The PDK used here is ASAP7 with modified .lib files: the timing, capacitance and power values were changed, while the .lef, .gds and wire RC files are unchanged. All results below are for the modified .lib, and differ from what the original PDK gives.

### src/rtl/outport_buffered.sv
// Multi-channel buffered output port: bus writes are steered into per-channel FIFOs
// that drain over valid/ready. Optional OUTPORT_LAST_VALUE_EN adds a per-channel last_data view.
module outport_buffered #(
    parameter int DATA_W   = 32,
    parameter int DEPTH    = 4,
    parameter int CHANNELS = 2,
    parameter int SEL_W    = 1
) (
    input  logic                         clk,
    input  logic                         reset,
    input  logic [DATA_W-1:0]            bus_in,
    input  logic                         OutPortin,
    input  logic [SEL_W-1:0]             ch_sel,
    output logic                         port_stall,
    output logic [CHANNELS*DATA_W-1:0]   out_data,
    output logic [CHANNELS-1:0]          out_valid,
    input  logic [CHANNELS-1:0]          out_ready,
    output logic [CHANNELS-1:0]          ch_full,
    output logic [CHANNELS-1:0]          overflow,
    input  logic [CHANNELS-1:0]          ovf_clr
`ifdef OUTPORT_LAST_VALUE_EN
    ,
    output logic [CHANNELS*DATA_W-1:0]   last_data
`endif
);

    localparam int PTR_W = (DEPTH > 1) ? $clog2(DEPTH) : 1;
    localparam int CNT_W = PTR_W + 1;
    localparam logic [CNT_W-1:0] FULL_CNT = CNT_W'(DEPTH);

    logic [DATA_W-1:0]   mem_q      [CHANNELS][DEPTH];
    logic [PTR_W-1:0]    wr_ptr_q   [CHANNELS];
    logic [PTR_W-1:0]    wr_ptr_d   [CHANNELS];
    logic [PTR_W-1:0]    rd_ptr_q   [CHANNELS];
    logic [PTR_W-1:0]    rd_ptr_d   [CHANNELS];
    logic [CNT_W-1:0]    count_q    [CHANNELS];
    logic [CNT_W-1:0]    count_d    [CHANNELS];
    logic [CHANNELS-1:0] overflow_q;
    logic [CHANNELS-1:0] overflow_d;
    logic [CHANNELS-1:0] hit;
    logic [CHANNELS-1:0] push;
    logic [CHANNELS-1:0] pop;
    logic [CHANNELS-1:0] stall_vec;
    logic [31:0]         sel_idx;

    // A full channel that drains this cycle still accepts the write.
    always_comb begin
        sel_idx   = 32'(ch_sel);
        hit       = '0;
        push      = '0;
        pop       = '0;
        stall_vec = '0;
        for (int c = 0; c < CHANNELS; c++) begin
            hit[c]       = OutPortin && (sel_idx == 32'(c));
            pop[c]       = (count_q[c] != '0) && out_ready[c];
            push[c]      = hit[c] && ((count_q[c] != FULL_CNT) || pop[c]);
            stall_vec[c] = hit[c] && (count_q[c] == FULL_CNT) && !pop[c];
        end
    end

    always_comb begin
        overflow_d = '0;
        for (int c = 0; c < CHANNELS; c++) begin
            wr_ptr_d[c] = wr_ptr_q[c];
            rd_ptr_d[c] = rd_ptr_q[c];
            count_d[c]  = count_q[c];
            if (push[c]) wr_ptr_d[c] = wr_ptr_q[c] + PTR_W'(1);
            if (pop[c])  rd_ptr_d[c] = rd_ptr_q[c] + PTR_W'(1);
            case ({push[c], pop[c]})
                2'b10:   count_d[c] = count_q[c] + CNT_W'(1);
                2'b01:   count_d[c] = count_q[c] - CNT_W'(1);
                default: count_d[c] = count_q[c];
            endcase
            // A rejected write in the same cycle as a clear leaves the flag set.
            overflow_d[c] = stall_vec[c] | (overflow_q[c] & ~ovf_clr[c]);
        end
    end

    always_ff @(posedge clk) begin
        if (reset) begin
            for (int c = 0; c < CHANNELS; c++) begin
                wr_ptr_q[c] <= '0;
                rd_ptr_q[c] <= '0;
                count_q[c]  <= '0;
            end
            overflow_q <= '0;
        end else begin
            for (int c = 0; c < CHANNELS; c++) begin
                wr_ptr_q[c] <= wr_ptr_d[c];
                rd_ptr_q[c] <= rd_ptr_d[c];
                count_q[c]  <= count_d[c];
            end
            overflow_q <= overflow_d;
        end
    end

    // Storage carries no reset; only the pointers and counts decide what is visible.
    always_ff @(posedge clk) begin
        for (int c = 0; c < CHANNELS; c++) begin
            if (push[c]) mem_q[c][wr_ptr_q[c]] <= bus_in;
        end
    end

    always_comb begin
        out_valid = '0;
        ch_full   = '0;
        out_data  = '0;
        for (int c = 0; c < CHANNELS; c++) begin
            out_valid[c] = (count_q[c] != '0);
            ch_full[c]   = (count_q[c] == FULL_CNT);
            if (count_q[c] != '0) out_data[c*DATA_W +: DATA_W] = mem_q[c][rd_ptr_q[c]];
        end
    end

    assign port_stall = |stall_vec;
    assign overflow   = overflow_q;

`ifdef OUTPORT_LAST_VALUE_EN
    logic [CHANNELS*DATA_W-1:0] last_q;
    logic [CHANNELS*DATA_W-1:0] last_d;

    always_comb begin
        last_d = last_q;
        for (int c = 0; c < CHANNELS; c++) begin
            if (push[c]) last_d[c*DATA_W +: DATA_W] = bus_in;
        end
    end

    always_ff @(posedge clk) begin
        if (reset) last_q <= '0;
        else       last_q <= last_d;
    end

    assign last_data = last_q;
`else
    // Legacy last-value view not built.
`endif

endmodule

### config.mk
export PLATFORM = asap7
export DESIGN_NAME = outport_buffered
export DESIGN_NICKNAME = d
export VERILOG_FILES = /design/src/rtl/outport_buffered.sv
export SDC_FILE = /design/constraint.sdc
export NUM_CORES = 1
export LEC_CHECK = 0
export ABC_AREA = 1
export BUFFER_PORTS_ARGS = -buffer_cell BUFx2_ASAP7_75t_R
export CORE_MARGIN = 2.5
export CORE_UTILIZATION = 60
export CORNER = TC
export DETAILED_ROUTE_END_ITERATION = 12
export PLACE_DENSITY = 0.82
export SLEW_MARGIN = 25
export SYNTH_ARGS = -nofsm -noshare
export SYNTH_HDL_FRONTEND = slang
export SYNTH_SLANG_ARGS = --single-unit
export TC_NLDM_LIB_FILES = /design/modified/asap7sc7p5t_AO_RVT_TT_nldm_211120.lib /design/modified/asap7sc7p5t_INVBUF_RVT_TT_nldm_220122.lib /design/modified/asap7sc7p5t_OA_RVT_TT_nldm_211120.lib /design/modified/asap7sc7p5t_SIMPLE_RVT_TT_nldm_211120.lib /design/modified/asap7sc7p5t_SEQ_RVT_TT_nldm_220123.lib
### constraint.sdc
# times in ps, capacitances in fF
create_clock -name clk -period 190 [get_ports clk]
set_input_delay 28.5 -clock clk [delete_from_list [all_inputs] [get_ports clk]]
set_output_delay 28.5 -clock clk [all_outputs]
set_load 2 [all_outputs]
### asap7_excerpts/config.mk
# Excerpt of asap7/config.mk
# The design's config.mk overrides what is set with ?=.
export DONT_USE_CELLS          = *x1p*_ASAP7* *xp*_ASAP7*
export DONT_USE_CELLS          += SDF* ICG*
export MIN_ROUTING_LAYER       ?= M2
export MIN_CLK_ROUTING_LAYER   ?= M4
export MAX_ROUTING_LAYER       ?= M7
### asap7_excerpts/tech.lef
# Excerpt of asap7/lef/asap7_tech_1x_201209.lef
LAYER M2
  TYPE ROUTING ;
  DIRECTION HORIZONTAL ;
  WIDTH 0.018 ;
  PITCH 0.045 0.036 ;
END M2
LAYER M3
  TYPE ROUTING ;
  DIRECTION VERTICAL ;
  PITCH 0.036 ;
  WIDTH 0.018 ;
END M3
LAYER M4
  TYPE ROUTING ;
  DIRECTION HORIZONTAL ;
  PITCH 0.048 ;
  WIDTH 0.024 ;
END M4
LAYER M5
  TYPE ROUTING ;
  DIRECTION VERTICAL ;
  PITCH 0.048 ;
  WIDTH 0.024 ;
END M5
LAYER M6
  TYPE ROUTING ;
  DIRECTION HORIZONTAL ;
  PITCH 0.064 ;
  WIDTH 0.032 ;
END M6
LAYER M7
  TYPE ROUTING ;
  DIRECTION VERTICAL ;
  PITCH 0.064 ;
  WIDTH 0.032 ;
  TYPE ROUTING ;
  DIRECTION VERTICAL ;
END M7
# Excerpt of asap7/lef/asap7sc7p5t_28_R_1x_220121a.lef
SITE asap7sc7p5t
  CLASS CORE ;
  SIZE 0.054 BY 0.270 ;
END asap7sc7p5t
### asap7_excerpts/setRC.tcl
# Excerpt of asap7/setRC.tcl
# kohm/um and fF/um, for estimates until the routed wires are extracted.
set_layer_rc -layer M2 -resistance 4.62311E-02 -capacitance 1.84542E-01
set_layer_rc -layer M3 -resistance 3.63251E-02 -capacitance 1.53955E-01
set_layer_rc -layer M4 -resistance 2.03083E-02 -capacitance 1.89434E-01
set_layer_rc -layer M5 -resistance 1.93005E-02 -capacitance 1.71593E-01
set_layer_rc -layer M6 -resistance 1.18619E-02 -capacitance 1.76146E-01
set_layer_rc -layer M7 -resistance 1.25311E-02 -capacitance 1.47030E-01
set_wire_rc -signal -resistance 3.23151E-02 -capacitance 1.73323E-01
set_wire_rc -clock -resistance 5.13971E-02 -capacitance 1.44549E-01
### asap7_excerpts/modified/cells.lib
/* modified .lib: these are not the original PDK's values */
/* Excerpt of the modified library that the flow read. Cells: for some kinds of gate, the type with
   the most instances after synthesis of run 1. It also covers part of the worst setup path after
   layout of run 1. Some of that path's arcs have their delay table, with only the index points near
   the path's slews and loads. Further tables are examples, with their first few index points only.
   Units and nominal conditions, the same in each file, are given once. Other cells, attributes and
   tables are omitted. */
/* /design/modified/asap7sc7p5t_AO_RVT_TT_nldm_211120.lib (modified) */
library (asap7sc7p5t_AO_RVT_TT_nldm_211120) {
  delay_model : table_lookup;
  capacitive_load_unit (1,ff);
  leakage_power_unit : "1pW";
  time_unit : "1ps";
  voltage_unit : "1V";
  input_threshold_pct_fall : 50;
  input_threshold_pct_rise : 50;
  nom_voltage : 0.7;
  output_threshold_pct_fall : 50;
  output_threshold_pct_rise : 50;
  slew_lower_threshold_pct_fall : 10;
  slew_lower_threshold_pct_rise : 10;
  slew_upper_threshold_pct_fall : 90;
  slew_upper_threshold_pct_rise : 90;
  lu_table_template (delay_template_7x7_x1) {
    variable_1 : input_net_transition;
    variable_2 : total_output_net_capacitance;
  }
  power_lut_template (power_template_7x7_x1) {
    variable_1 : input_transition_time;
    variable_2 : total_output_net_capacitance;
  }
  cell (AO21x1_ASAP7_75t_R) {
    area : 0.08748;
    leakage_power () {
      value : 127.4;
    }
    pin (Y) {
      direction : output;
      function : "(A1 * A2) + (B)";
      max_capacitance : 46.08;
      internal_power () {
        related_pin : "B";
        when : "(!A1 * !A2)";
        rise_power (power_template_7x7_x1) {
          index_1 ("5, 10");
          index_2 ("0.72, 1.44");
          values ( \
            "0.0555896, 0.0578193", \
            "0.0533016, 0.0554053" \
          );
        }
      }
    }
    pin (A1) {
      direction : input;
      capacitance : 0.556025;
    }
    pin (A2) {
      direction : input;
      capacitance : 0.57002;
    }
    pin (B) {
      direction : input;
      capacitance : 0.570737;
    }
  }
  cell (AOI21x1_ASAP7_75t_R) {
    area : 0.11664;
    pin (Y) {
      direction : output;
      function : "(!A1 * !B) + (!A2 * !B)";
      max_capacitance : 23.04;
      timing () {
        related_pin : "A1";
        timing_sense : negative_unate;
        timing_type : combinational;
        cell_fall (delay_template_7x7_x1) {
          index_1 ("20, 40");
          index_2 ("0.72, 1.44, 2.88");
          values ( \
            "9.47601, 11.4548, 14.7999", \
            "12.2611, 14.9242, 19.2934" \
          );
        }
      }
    }
    pin (A1) {
      direction : input;
      capacitance : 1.11252;
    }
    pin (A2) {
      direction : input;
      capacitance : 0.963289;
    }
    pin (B) {
      direction : input;
      capacitance : 1.13437;
    }
  }
}
/* /design/modified/asap7sc7p5t_INVBUF_RVT_TT_nldm_220122.lib (modified) */
library (asap7sc7p5t_INVBUF_RVT_TT_nldm_211120) {
  lu_table_template (delay_template_7x7_x1) {
    variable_1 : input_net_transition;
    variable_2 : total_output_net_capacitance;
  }
  cell (BUFx2_ASAP7_75t_R) {
    area : 0.0729;
    leakage_power () {
      value : 211.46;
    }
    pin (Y) {
      direction : output;
      function : "A";
      max_capacitance : 92.16;
      timing () {
        related_pin : "A";
        timing_sense : positive_unate;
        timing_type : combinational;
        cell_fall (delay_template_7x7_x1) {
          index_1 ("5, 10");
          index_2 ("1.44, 2.88, 5.76");
          values ( \
            "16.2527, 18.9356, 23.5668", \
            "17.7358, 20.4377, 25.0695" \
          );
        }
      }
    }
    pin (A) {
      direction : input;
      capacitance : 0.539622;
    }
  }
  cell (INVx1_ASAP7_75t_R) {
    area : 0.04374;
    leakage_power () {
      value : 103.852;
    }
    pin (Y) {
      direction : output;
      function : "!A";
      max_capacitance : 46.08;
    }
    pin (A) {
      direction : input;
      capacitance : 0.644725;
    }
  }
  cell (INVx5_ASAP7_75t_R) {
    area : 0.10206;
    pin (Y) {
      direction : output;
      function : "!A";
      max_capacitance : 184.32;
      timing () {
        related_pin : "A";
        timing_sense : negative_unate;
        timing_type : combinational;
        cell_rise (delay_template_7x7_x1) {
          index_1 ("5, 10, 20, 40");
          index_2 ("5.76, 11.52, 23.04");
          values ( \
            "4.81889, 7.48079, 12.7244", \
            "5.87117, 8.51249, 13.7739", \
            "7.77035, 10.6532, 15.8551", \
            "10.4963, 14.4044, 20.2591" \
          );
        }
      }
    }
    pin (A) {
      direction : input;
      capacitance : 3.02379;
    }
  }
}
/* /design/modified/asap7sc7p5t_OA_RVT_TT_nldm_211120.lib (modified) */
library (asap7sc7p5t_OA_RVT_TT_nldm_211120) {
  lu_table_template (delay_template_7x7_x1) {
    variable_1 : input_net_transition;
    variable_2 : total_output_net_capacitance;
  }
  cell (OA21x2_ASAP7_75t_R) {
    area : 0.10206;
    leakage_power () {
      value : 211.608;
    }
    pin (Y) {
      direction : output;
      function : "(A1 * B) + (A2 * B)";
      max_capacitance : 92.16;
      timing () {
        related_pin : "A2";
        timing_sense : positive_unate;
        timing_type : combinational;
        cell_fall (delay_template_7x7_x1) {
          index_1 ("5, 10, 20");
          index_2 ("1.44, 2.88");
          values ( \
            "14.7248, 16.8658", \
            "15.5699, 17.7179", \
            "17.5233, 19.6705" \
          );
        }
      }
    }
    pin (A1) {
      direction : input;
      capacitance : 0.532497;
    }
    pin (A2) {
      direction : input;
      capacitance : 0.561495;
    }
    pin (B) {
      direction : input;
      capacitance : 0.549748;
    }
  }
}
/* /design/modified/asap7sc7p5t_SIMPLE_RVT_TT_nldm_211120.lib (modified) */
library (asap7sc7p5t_SIMPLE_RVT_TT_nldm_211120) {
  lu_table_template (delay_template_7x7_x1) {
    variable_1 : input_net_transition;
    variable_2 : total_output_net_capacitance;
  }
  power_lut_template (power_template_7x7_x1) {
    variable_1 : input_transition_time;
    variable_2 : total_output_net_capacitance;
  }
  cell (AND3x1_ASAP7_75t_R) {
    area : 0.08748;
    leakage_power () {
      value : 157.186;
    }
    pin (Y) {
      direction : output;
      function : "(A * B * C)";
      max_capacitance : 46.08;
      timing () {
        related_pin : "A";
        timing_sense : positive_unate;
        timing_type : combinational;
        cell_rise (delay_template_7x7_x1) {
          index_1 ("5, 10, 20");
          index_2 ("0.72, 1.44");
          values ( \
            "20.1509, 23.6308", \
            "21.3431, 24.8664", \
            "23.9799, 27.4019" \
          );
        }
      }
    }
    pin (A) {
      direction : input;
      capacitance : 0.619243;
    }
    pin (B) {
      direction : input;
      capacitance : 0.580666;
    }
    pin (C) {
      direction : input;
      capacitance : 0.579904;
    }
  }
  cell (NAND2x1_ASAP7_75t_R) {
    area : 0.08748;
    leakage_power () {
      value : 126.817;
    }
    pin (Y) {
      direction : output;
      function : "(!A) + (!B)";
      max_capacitance : 46.08;
      timing () {
        related_pin : "A";
        timing_sense : negative_unate;
        timing_type : combinational;
        cell_rise (delay_template_7x7_x1) {
          index_1 ("5, 10");
          index_2 ("0.72, 1.44");
          values ( \
            "5.91495, 7.60454", \
            "6.89272, 8.63778" \
          );
        }
      }
    }
    pin (A) {
      direction : input;
      capacitance : 1.27734;
    }
    pin (B) {
      direction : input;
      capacitance : 1.27753;
    }
  }
  cell (NOR2x1_ASAP7_75t_R) {
    area : 0.08748;
    leakage_power () {
      value : 85.3453;
    }
    pin (Y) {
      direction : output;
      function : "(!A * !B)";
      max_capacitance : 46.08;
      timing () {
        related_pin : "A";
        timing_sense : negative_unate;
        timing_type : combinational;
        cell_rise (delay_template_7x7_x1) {
          index_1 ("5, 10");
          index_2 ("0.72, 1.44, 2.88");
          values ( \
            "5.22283, 6.80169, 9.91205", \
            "6.06898, 7.66029, 10.7868" \
          );
        }
      }
      internal_power () {
        related_pin : "B";
        rise_power (power_template_7x7_x1) {
          index_1 ("5, 10, 20");
          index_2 ("0.72, 1.44");
          values ( \
            "0.166499, 0.169762", \
            "0.16122, 0.166241", \
            "0.157596, 0.160271" \
          );
        }
      }
    }
    pin (A) {
      direction : input;
      capacitance : 0.901224;
    }
    pin (B) {
      direction : input;
      capacitance : 0.915462;
    }
  }
  cell (OR2x2_ASAP7_75t_R) {
    area : 0.08748;
    leakage_power () {
      value : 202.751;
    }
    pin (Y) {
      direction : output;
      function : "(A) + (B)";
      max_capacitance : 92.16;
      timing () {
        related_pin : "A";
        timing_sense : positive_unate;
        timing_type : combinational;
        cell_rise (delay_template_7x7_x1) {
          index_1 ("5, 10, 20");
          index_2 ("1.44, 2.88");
          values ( \
            "11.7748, 13.9218", \
            "12.8975, 15.0547", \
            "15.0405, 17.1698" \
          );
        }
      }
    }
    pin (A) {
      direction : input;
      capacitance : 0.613128;
    }
    pin (B) {
      direction : input;
      capacitance : 0.630124;
    }
  }
  cell (XOR2x2_ASAP7_75t_R) {
    area : 0.16038;
    leakage_power () {
      value : 282.368;
    }
    pin (Y) {
      direction : output;
      function : "(A * !B) + (!A * B)";
      max_capacitance : 92.16;
      timing () {
        related_pin : "A";
        timing_sense : positive_unate;
        timing_type : combinational;
        when : "!B";
        cell_rise (delay_template_7x7_x1) {
          index_1 ("5, 10");
          index_2 ("1.44, 2.88");
          values ( \
            "11.4227, 13.3599", \
            "12.0209, 13.9568" \
          );
        }
      }
    }
    pin (A) {
      direction : input;
      capacitance : 0.994504;
    }
    pin (B) {
      direction : input;
      capacitance : 1.04979;
    }
  }
}
/* /design/modified/asap7sc7p5t_SEQ_RVT_TT_nldm_220123.lib (modified) */
library (asap7sc7p5t_SEQ_RVT_TT_nldm_220123) {
  lu_table_template (delay_template_7x7) {
    variable_1 : input_net_transition;
    variable_2 : total_output_net_capacitance;
  }
  power_lut_template (passive_power_template_7x1) {
    variable_1 : input_transition_time;
  }
  cell (DFFHQNx1_ASAP7_75t_R) {
    area : 0.2916;
    leakage_power () {
      value : 362.984;
    }
    pin (QN) {
      direction : output;
      function : "IQN";
      max_capacitance : 46.08;
    }
    pin (CLK) {
      direction : input;
      capacitance : 0.512715;
      internal_power () {
        when : "(!D * !QN)";
        fall_power (passive_power_template_7x1) {
          index_1 ("5, 10, 20");
          values ( \
            "0.298395, 0.296611, 0.293543" \
          );
        }
      }
    }
    pin (D) {
      direction : input;
      capacitance : 0.603528;
    }
    ff (IQN,IQNN) {
      clocked_on : "CLK";
      next_state : "!D";
    }
  }
  cell (DFFHQNx2_ASAP7_75t_R) {
    area : 0.30618;
    pin (QN) {
      direction : output;
      function : "IQN";
      max_capacitance : 92.16;
      timing () {
        related_pin : "CLK";
        timing_sense : non_unate;
        timing_type : rising_edge;
        cell_fall (delay_template_7x7) {
          index_1 ("5, 10, 20");
          index_2 ("1.44, 2.88, 5.76");
          values ( \
            "51.2602, 56.6909, 65.1499", \
            "52.8395, 58.2668, 66.7242", \
            "55.8182, 61.2466, 69.7005" \
          );
        }
      }
    }
    pin (CLK) {
      direction : input;
      capacitance : 0.512848;
    }
    pin (D) {
      direction : input;
      capacitance : 0.603751;
    }
    ff (IQN,IQNN) {
      clocked_on : "CLK";
      next_state : "!D";
    }
  }
}
# results with the modified .lib
# == After elaboration in Yosys (flattened, before gate mapping) ==
# Memory sizes are Yosys's and may differ from the RTL's.
# Cells that the tools add are included.
# word_totals
n_memories,4
inputBits,40
ram_bits,270
word_cells,98
regBits,2
# memory_table
name,depth,word_bits,rd,rd_clocked_by_memory_dff,write_ports,line,source
mem_q,2,128,2,0,1,31,logic [DATA_W-1:0] mem_q [CHANNELS][DEPTH];
count_q,2,3,2,0,2,36,logic [CNT_W-1:0] count_q [CHANNELS];
rd_ptr_q,2,2,2,0,2,34,logic [PTR_W-1:0] rd_ptr_q [CHANNELS];
wr_ptr_q,2,2,2,0,2,32,logic [PTR_W-1:0] wr_ptr_q [CHANNELS];
# classes
n_eq_ne,8
n_mux,34
add_sub_neg,8
order_cmp,6
n_reduce_logical,20
n_bitwise,17
# ops
op,count
128-bit two-way mux,4
32-bit two-way mux,8
32-bit binary-select mux with 2-bit select,2
32-bit demux with 2-bit select,2
128-bit OR reduction,1
2-bit two-way mux,8
"3-bit >= comparator, second input constant",4
1-bit logical AND,12
2-bit inverter with 3-bit output,4
3-bit case mux with 2 select lines,2
"2-bit by 1-bit adder with 2-bit output, second input constant",4
1-bit bitwise OR,8
"3-bit by 1-bit adder with 3-bit output, second input constant",2
"3-bit equality test, second input constant",2
"3-bit by 1-bit less-than comparator with 1-bit output, second input constant",2
1-bit two-way mux,6
3-bit two-way mux,2
"3-bit != test, second input constant",2
3-bit nonzero test,2
"3-bit by 1-bit subtractor with 3-bit output, second input constant",2
"2-bit by 1-bit equality test with 1-bit output, second input constant",2
"2-bit equality test, second input constant",2
1-bit inverter,3
1-bit bitwise AND,2
3 further kinds,5

# == Longest topological paths before layout ==
# Gate-level depths: netlist of run 1.
# An unclocked memory read counts as a cell.
# logic_depth
depth_word,9
ltp_mapped,10
mapped_depth_nobuf,9

# == Worst setup path before layout of run 1 ==
# No wires, ideal clock.
# synth_path
path_type,reg-to-output
start,memory rd_ptr_q[0][3] (netlist name)
end,output out_data[35]
slack_ps,9.7
n_path_buf,2
required_time_ps,161.5
stages_incl_launch_ff,6
arrival_ps,151.8
path_cell_list,DFFHQNx1 -> INVx1 -> BUFx2 -> BUFx2 -> AOI21x1 -> OA21x2
# synth_lines
item,line,source
"start, declared",34,
"end, declared",15,"output logic [CHANNELS*DATA_W-1:0] out_data,"

# == Cells and area after synthesis of run 1, for the excerpt's cell types ==
# synth_cells_by_type
lib_cell,count,area_um2
AO21x1,344,30.093
NOR2x1,284,24.844
DFFHQNx1,272,79.315
AOI21x1,128,14.930
OA21x2,78,7.961
BUFx2,43,3.135
INVx1,29,1.268
NAND2x1,11,0.962
XOR2x2,4,0.642
AND3x1,2,0.175
OR2x2,2,0.175
types not in the excerpt (13),124,15.528
all cells,1321,179.028

# == Cell delays on the worst setup path of the routed design of run 1 ==
# With extracted wires. A load is pins plus wire; the timer also models wire resistance, so a delay can differ from the table's value at that load.
# layout_path_start
path_type,reg-to-output
launch_clock_arrival_ps,79.7
# layout_path_arcs
lib_cell,pins,edges,wire_delay_in_ps,input_slew_ps,load_fF,cell_delay_ps,out_arrival_ps
DFFHQNx2,CLK->QN,rise->fall,0.0,13.5,1.89,55.5,135.3
BUFx6f,A->Y,fall->fall,0.1,23.1,11.97,23.9,159.3
INVx5,A->Y,fall->rise,2.5,19.2,15.19,11.4,173.3
BUFx12f,A->Y,rise->rise,0.6,18.8,20.72,19.6,193.5
AOI21x1,A1->Y,rise->fall,8.7,33.5,0.74,11.4,213.6
OA21x2,A2->Y,fall->fall,0.1,12.1,0.74,14.9,228.6
BUFx2,A->Y,fall->fall,0.1,5.5,2.39,18.0,246.7
# layout_capture
arrival_ps,247.0
required_time_ps,161.5
slack_ps,-85.5

# results with the modified .lib
==> flow_summary.yaml, run 1 <==
run_status:
  outcome: "complete, but fails checks"
  violations: "setup timing"
sta:
  holdWs_ps: 5.44
  setup_viol_count_final: 334
  min_period_over_period_pct: 145
  fmax_mhz: 3630
  setup_tns_ps: -14713
  hold_violations: 0
  fin_ws_ps: -85.5
  worstMarginPinSlew_ps: 53.2
  clock_skew_ps: 4.78
  slew_violations: 0
  max-slew-margin-rel_pct: 83.4
  period_minus_slack_ps: 275
  grt_setup_unrepaired: "yes"
yosys:
  synth.ff_latch_count: 272
  synth_warnings: 1
  synth_top_area_share_pct: 44.3
  ys_types: 24
  yosysTopAreaCell: "DFFHQNx1"
  syn_area_um2: 179
  syn_nets: 1361
  yosys-top-cells-area: "DFFHQNx1 (44%), AO21x1 (17%), NOR2x1 (14%)"
  synth.most_common_cell: "AO21x1"
  yosys-top-cells-count: "AO21x1 (344), NOR2x1 (284), DFFHQNx1 (272), AOI21x1 (128), OA21x2 (78)"
  seq_area_frac_synth_pct: 44.3
  syn_area_per_cell_um2: 0.136
  synth_ff_type: "DFFHQNx1"
  synth-async-reset-ratio_pct: 0
  synth_cells: 1321
power:
  leakage_uw: 0.353
  ir_worst_vdd_v: 0.0131
  powerDensity_mw_per_mm2: 24900
global_route:
  grtUsageTotal_pct: 8.74
  grt_pass1_wl_um: 5840
  grt.busiest_layer: "M2"
  m4_usage_pct: 2.60
  globalRoutem2Util_pct: 19.0
  m3_usage_pct: 18.7
  grt_max_degree: 35
  grt.overflow.total: 0
  grt_pass1_vias: 11500
cts:
  cts_tree: "built"
  numCtsBuffers: 35
  h-tree-depth: 2
  clk_latency_ps: 81
  root_buffer: "BUFx4"
  path_clk_slew_ps: 15
  cts.path.max_buffers: 3
  cts_num_sinks: 272
die:
  fp.dieW_um: 22.3
  die-area_um2: 496
  dieHeight_um: 22.3
  core_area_um2: 293
  rows: 63
  initial_core_util_pct: 61.1
  io_pins: 111
detailed_routing:
  antenna_left: 0
  drt-pass1-iter-count: 4
  m3WireLength_um: 2220
  wl_m4_um: 584
  drc: 0
  m2_length_um: 1550
  vias: 13600
  routed_wl_um: 4470
  via_per_inst: 7.54
  wl_per_cell_um: 2.48
  drt_iter0_markers: 243
worst_hold_path:
  holdCritPathClass: "in -> reg"
placement:
  place.port_buffers: 110
  dpl_cell_area_um2: 190
  hpwlAfterDp_um: 2530
  gp_congestion: 0.550
  preCtsSetupSlack_ps: -4.20
cells_and_area:
  drive_gt1_share_pct: 37.2
  final_area_um2: 231
  diodes: 0
  n_fill_cell: 1179
  syn_to_final_growth_pct: 29.2
  layout.nets: 1692
worst_setup_path:
  crit_path_cell_trace: "BUFx6f, INVx5, BUFx12f, AOI21x1, OA21x2, BUFx2"
  critPathSlowestCell: "DFFHQNx2"
  crit_type: "reg -> out"
  critPathBufInv: 4
  cp_max_fo: 16
  startpoint_type: "flip-flop"
  critPathArrivalTime_ps: 247
  cp_data_required_time_ps: 162
  cp-end-kind: "output port"
  crit_family: "buffers and inverters"
  critPathMaxStageDelay_ps: 56
flow_run:
  cap_violations: 0
-- worst min-delay path, cell delays in order --
cell,delay (ps)
BUFx2,13
BUFx2,15
BUFx2,23
AO21x1,19
-- placed cells by master (no fill, tap or decap), drive strengths merged --
master  netlist  layout
NAND2        13      13
XOR2          4       4
AO21        384     384
XNOR2         2       2
AOI21       128     128
INV          31      34
BUF          97     439
OAI21         6       6
OR2           2       2
NOR2        294     300
NOR3          8       8
AND3          2       2
OA21         78      78
DFFHQN      272     272
-- final cells by class --
class	instances	area, µm²	share of cell area (%)
tap	126	3.67	1.59
inverter	31	1.62	0.700
timing repair buffer	385	48.6	21.0
clock buffer	54	7.36	3.18
sequential	272	79.3	34.3
multi-input combinational	927	90.6	39.2
clock inverter	3	0.190	0.0819
-- sequential cells by signal, summed over array words and instances, names as in the netlist --
signal,count
wr_ptr_q,4
rd_ptr_q,4
mem_q,256
count_q,6
overflow,2
-- stage by stage --
stage	util, %	total power (µW)	instances
final	78.9	5760	1798
after global routing	78.9	5980	1798
after CTS	71.5	5500	1687
after detailed placement	64.8	4110	1533
after global placement	64.8	4080	1533
after floorplan	-	3530	1321
-- metal layers --
metal / share of wire (%) / vias to the layer above
M1: - / 5125
M2: 35 / 7282
M3: 50 / 1023
M4: 13 / 120
M5: 2.4 / 2
M6: 0.067 / 0
M7: 0 / -
-- what timing repair did --
action,4_1_cts,5_1_grt
hold buffers,86,0
gates resized for setup,115,251
endpoints found under the setup margin,69,291
endpoints found under the hold margin,272,0
pin swaps,21,39
gates cloned,5,53
setup buffers,6,61
-- power breakdown --
group / total [µW] / internal [µW] / leakage, µW / switching, µW
registers: 1840 / 1390 / 0.0979 / 443
logic: 2780 / 1300 / 0.240 / 1470
clock network: 1150 / 521 / 0.0149 / 629
total: 5760 / 3220 / 0.353 / 2540
-- worst paths after layout --
kind / start / end / slack [ps] / depth (start not counted)
worst min-delay path: bus_in[20] / mem_q[0][52]$_DFFE_PP_ / 5 / 4
worst max-delay path: rd_ptr_q[0][1]$_SDFFE_PP0P_ / out_data[27] / -85 / 6
worst max register to register: count_q[0][1]$_SDFFE_PP0P_ / mem_q[0][22]$_DFFE_PP_ / -51 / 14
worst min register to register: mem_q[0][193]$_DFFE_PP_ / mem_q[0][193]$_DFFE_PP_ / 54 / 2
-- logic make-up after synthesis --
kind of cell | Yosys count | synth area share (%)
AOI/OAI and AO/OA | 596 | 32.3
xor gates and xnor gates | 6 | 0.538
buffers and inverters | 128 | 6.44
DFF | 272 | 44.3
and+or+nand+nor | 319 | 16.5
Note: power is estimated with default switching activity, not from simulation.
==> run 2: changes to the inputs <==
CORE_UTILIZATION = 48   (was 60)
MAX_ROUTING_LAYER = M5   (was default)
PLACE_DENSITY = 0.68   (was 0.82)
# results with the modified .lib
==> run 2 against run 1 <==
Compared with the run above: the run still ends with setup timing unresolved; core utilization fell by 18 points; largest power group unchanged; clock power rose by 4%; register-to-register slack improved by 26 ps; maximum frequency rose by 0.31%; critical path type unchanged.
==> flow_summary.yaml, run 2 (synthesis gave the netlist of run 1 again) <==
detailed_routing:
  drt_iter0_markers: 261
  vias: 12700
  via_per_inst: 7.23
  m2_length_um: 1660
  top_layer: "M5"
  routed_wl_um: 4110
  antenna_left: 0
  drt-pass1-iter-count: 4
  drc: 0
  wl_m4_um: 409
  m3WireLength_um: 1920
  wl_per_cell_um: 2.34
cts:
  path_clk_slew_ps: 14
  cts.path.max_buffers: 3
  cts_tree: "built"
  clk_latency_ps: 81
  cts_num_sinks: 272
  root_buffer: "BUFx4"
  h-tree-depth: 2
  numCtsBuffers: 36
sta:
  grt_setup_unrepaired: "yes"
  max-slew-margin-rel_pct: 82.6
  fin_ws_ps: -84.6
  slew_violations: 0
  clock_skew_ps: 6.17
  holdWs_ps: 4.14
  setup_viol_count_final: 268
  hold_violations: 0
  fmax_mhz: 3640
  period_minus_slack_ps: 275
  worstMarginPinSlew_ps: 55.7
  min_period_over_period_pct: 145
worst_setup_path:
  critPathBufInv: 3
  critPathArrivalTime_ps: 246
  critPathSlowestCell: "DFFHQNx2"
  cp_data_required_time_ps: 162
  cp_max_fo: 10
  path_common_cell: "BUFx6f"
  critPathMaxStageDelay_ps: 53
  crit_type: "reg -> out"
  crit_family: "buffers and inverters"
  startpoint_type: "flip-flop"
  crit_path_cell_trace: "BUFx6f, BUFx6f, AO21x1, AOI21x1, OA21x2, BUFx2"
  cp-end-kind: "output port"
global_route:
  grt_max_degree: 35
  grt_pass1_wl_um: 5950
  grt.overflow.total: 0
  grt_pass1_vias: 11200
  grtUsageTotal_pct: 9.93
die:
  rows: 70
  die-area_um2: 591
  fp.dieW_um: 24.3
  dieHeight_um: 24.3
  core_area_um2: 363
  io_pins: 111
  initial_core_util_pct: 49.3
cells_and_area:
  n_fill_cell: 1805
  final_cell_mix: "AO21x1 (344), NOR2x1 (280), DFFHQNx1 (270)"
  syn_to_final_growth_pct: 22.8
  drive_gt1_share_pct: 33.7
  final_common_cell: "AO21x1"
  final_area_um2: 220
  layout.nets: 1634
  diodes: 0
  largest_reg_flops: 256
placement:
  preCtsSetupSlack_ps: 0.572
  dpl_cell_area_um2: 190
  place.port_buffers: 110
  hpwlAfterDp_um: 2520
  gp_congestion: 0.575
run_status:
  violations: "setup timing"
  outcome: "complete, but fails checks"
worst_hold_path:
  holdCritPathClass: "in -> reg"
power:
  powerDensity_mw_per_mm2: 25800
  leakage_uw: 0.310
  finalPower_uw: 5670
  ir_worst_vdd_v: 0.00709
flow_run:
  cap_violations: 0
-- run 2: changes by cell type in the layout (fill, tap and decap cells not counted), moves of 5 or more --
cell     delta
BUFx2      +11
NOR2x1     +21
NOR2x2     -24
BUFx12f    -14
BUFx3       -5
BUFx6f     -53
-- run 2: routing by layer --
metal | up-vias | global-route usage [%]
M7 | - | -
M3 | 619 | 15.1
M6 | 0 | -
M2 | 6958 | 17.8
M1 | 5009 | -
M4 | 118 | 2.39
M5 | 0 | 1.75
-- run 2: timing repair --
item	in CTS	in global routing
endpoints found under the hold margin	272	4
cloned	7	30
hold buffers	87	2
endpoints found under the setup margin	69	287
setup buffers	5	27
gates resized for setup	68	180
pin swaps	12	51
-- run 2: worst paths after layout --
kind,from,end,slack [ps],depth (start not counted)
min reg2reg,mem_q[0][213]$_DFFE_PP_,mem_q[0][213]$_DFFE_PP_,54,2
max reg2reg,count_q[0][0]$_SDFFE_PP0P_,mem_q[0][42]$_DFFE_PP_,-24,9
min,bus_in[24],mem_q[0][56]$_DFFE_PP_,4,4
max,rd_ptr_q[0][1]$_SDFFE_PP0P_,out_data[1],-85,6
-- run 2: worst reg2reg max path, stage delays in order (launching register included) --
cell	delay [ps]
DFFHQNx1	59
NAND2x2	12
BUFx6f	15
BUFx12f	14
NOR3x2	8
NOR2x2	10
INVx4	9
NOR2x2	20
BUFx6f	29
AO21x1	26
-- run 2: power by group --
group,total (µW),internal [µW],switching (µW)
Sequential,1800,1390,410
Clock,1200,562,642
Combinational,2670,1250,1420
Total,5670,3200,2470
-- run 2: cell type report --
cell class / instances / area [µm²] / area share, %
clock buffers: 58 / 7.95 / 3.61
flip-flops and latches: 272 / 79.3 / 36.1
multi-input cells: 924 / 88.9 / 40.4
inverters: 31 / 1.56 / 0.709
well taps: 140 / 4.08 / 1.86
clock inverters: 3 / 0.233 / 0.106
repair inverters: 1 / 0.0729 / 0.0331
repair buffers: 328 / 37.8 / 17.2
-- run 2: through the flow --
step / util, % / setup TNS, ps / cells
after floorplan: - / 0 / 1321
after global placement: 52.2 / 0 / 1542
after detailed placement: 52.2 / 0 / 1542
after CTS: 57.2 / -5594 / 1702
after global routing: 60.5 / -9549 / 1757
final: 60.5 / -7358 / 1757
==> run 3: changes to the inputs <==
PLACE_DENSITY = default   (was 0.68)
PLACE_DENSITY_LB_ADDON = 0.08   (was default)
SLEW_MARGIN = 20   (was 25)
# results with the modified .lib
==> run 3 against run 2 <==
Compared with the run above: the flow still finishes with violations (setup timing); via count fell by 0.25%; combinational power hardly changed; register-to-register slack lost 16 ps; power barely moved; core utilization increased by 0.42 points; count of clock-buffer cells in the layout unchanged; critical path depth decreased by 1; non-clock buffer count is 5 higher; largest power group unchanged.
==> flow_summary.yaml, run 3 (synthesis gave the netlist of run 1 again) <==
run_status:
  outcome: "complete, but fails checks"
  violations: "setup timing"
power:
  power_switching_uw: 2500
  leakage_uw: 0.309
  ir_worst_vdd_v: 0.00602
  power_switching_share_pct: 44.0
  p_clk_share_pct: 21.2
  p_int_uw: 3180
  powerDensity_mw_per_mm2: 25600
  seqPwrFrac_pct: 32.0
  comb_power_share_pct: 46.8
worst_hold_path:
  holdPathEnd: "mem_q[0][28]$_DFFE_PP_"
  holdPathStages: 4
  holdCritPathClass: "in -> reg"
  hold_start: "bus_in[28]"
sta:
  fmax_mhz: 3550
  slew_violations: 0
  min_period_over_period_pct: 148
  period_minus_slack_ps: 282
  grt_setup_unrepaired: "yes"
  holdWs_ps: 4.39
  clock_skew_ps: 4.74
  fin_ws_ps: -92.0
  worstMarginPinSlew_ps: 52.7
  hold_violations: 0
  setup_viol_count_final: 214
  max-slew-margin-rel_pct: 83.5
  setup_tns_ps: -9813
placement:
  placedCellCount: 1554
  hpwlAfterDp_um: 2670
  dpl_cell_area_um2: 190
  gp_congestion: 0.578
  place.port_buffers: 110
worst_setup_path:
  rrSetupSlack_ps: -40
  rr_worst_depth: 13
  critPathSlowestCell: "DFFHQNx2"
  critPathArrivalTime_ps: 253
  startpoint_type: "flip-flop"
  crit_family: "flip-flops"
  crit_type: "reg -> out"
  cp_max_fo: 33
  timing.rr.start: "count_q[0][1]$_SDFFE_PP0P_"
  cp_data_required_time_ps: 162
  critPathBufInv: 2
  crit_path_cell_trace: "BUFx12f, AO21x1, AOI21x1, OA21x2, BUFx2"
  cp-end-kind: "output port"
  critPathMaxStageDelay_ps: 69
  rr_endpoint: "mem_q[0][51]$_DFFE_PP_"
detailed_routing:
  drc: 0
  drt_iter0_markers: 306
  routed_wl_um: 4180
  wl_per_cell_um: 2.36
  vias: 12700
  drt-pass1-iter-count: 4
  antenna_left: 0
  via_per_inst: 7.17
cells_and_area:
  diodes: 0
  final_cell_mix: "AO21x1 (344), DFFHQNx1 (270), NOR2x1 (257)"
  syn_to_final_growth_pct: 23.7
  final_common_cell: "AO21x1"
  layout.area.seq_um2: 79.3
  layout.nets: 1642
  drive_gt1_share_pct: 35.5
  largest_reg_flops: 256
  final_area_um2: 221
  multi_input_area_um2: 90.6
  n_fill_cell: 1894
  instances_no_fill: 1767
global_route:
  grt_max_degree: 35
  grt_pass1_vias: 11200
  grtUsageTotal_pct: 10.2
  grt.overflow.total: 0
  grt_pass1_wl_um: 6040
cts:
  clk_latency_ps: 81
  h-tree-depth: 2
  root_buffer: "BUFx4"
  cts_tree: "built"
  path_clk_slew_ps: 14
  cts.path.max_buffers: 3
  cts_num_sinks: 272
  numCtsBuffers: 36
die:
  rows: 70
  dieHeight_um: 24.3
  initial_core_util_pct: 49.3
  io_pins: 111
  core_area_um2: 363
  die-area_um2: 591
  fp.dieW_um: 24.3
flow_run:
  cap_violations: 0
==> run 3: cell count changes in the layout (fill, tap and decap cells not counted), moves of 3 or more <==
cell,delta
BUFx3,+3
NOR2x1,-23
BUFx6f,+12
NOR2x2,+26
BUFx12f,-6
==> run 3: final cells by class <==
cell class	instances	area share, %
Multi-Input combinational cell	927	40.9
Sequential cell	272	35.8
Timing Repair Buffer	333	16.9
Clock buffer	58	3.57
Tap cell	140	1.84
Inverter	31	0.711
Clock inverter	5	0.138
Timing Repair inverter	1	0.0395
==> run 3: power by group through the flow <==
stage | Combinational [µW] | Sequential [µW] | Clock, µW
finish | 2650 | 1820 | 1200
global route | 2820 | 1850 | 1270
CTS | 2440 | 1800 | 1210
detailed placement | 2300 | 1820 | 0
global placement | 2280 | 1830 | 0
floorplan | 1730 | 1800 | 0
==> run 3: worst max path at each step <==
| stage | from | end | cells after the start |
|---|---|---|---|
| 2_1_floorplan | rd_ptr_q[0][3]$_SDFFE_PP0P_ | out_data[35] | 5 |
| 6_report | rd_ptr_q[0][1]$_SDFFE_PP0P_ | out_data[18] | 5 |
| 4_1_cts | rd_ptr_q[0][1]$_SDFFE_PP0P_ | out_data[24] | 5 |
| 3_3_place_gp | rd_ptr_q[0][3]$_SDFFE_PP0P_ | out_data[39] | 5 |
| 5_1_grt | rd_ptr_q[0][1]$_SDFFE_PP0P_ | out_data[18] | 5 |
| 3_5_place_dp | rd_ptr_q[0][3]$_SDFFE_PP0P_ | out_data[39] | 5 |
==> run 3: worst min-delay path, delay by kind of cell <==
kind | cells | cell delay [ps]
AO/OA/AOI/OAI | 1 | 19
buffers and inverters | 3 | 50
==> run 3: what timing repair did <==
action / in CTS / in global routing
resized for setup: 39 / 220
pin swaps: 12 / 33
setup buffers: 5 / 32
setup endpoints to repair: 69 / 244
endpoints found under the hold margin: 272 / 4
gates cloned: 2 / 27
hold buffers: 85 / 2
==> run 3: metal layers <==
metal  wire length, µm  vias to the layer above  GRT usage [%]
M3                1950                      568           15.3
M1                   -                     5030              -
M5                 116                        0           1.60
M4                 372                      113           2.49
M2                1730                     6961           18.6
M6                   0                        0              -
M7                   0                        -              -
==> run 3: through the flow <==
stage / power (µW) / setup WS [ps] / util (%)
finish: 5680 / -92.0 / 60.9
global route: 5940 / -98.8 / 60.9
CTS: 5450 / -86.1 / 56.9
detailed placement: 4120 / -0.662 / 52.4
global placement: 4110 / 2.19 / 52.4
floorplan: 3530 / 9.75 / -
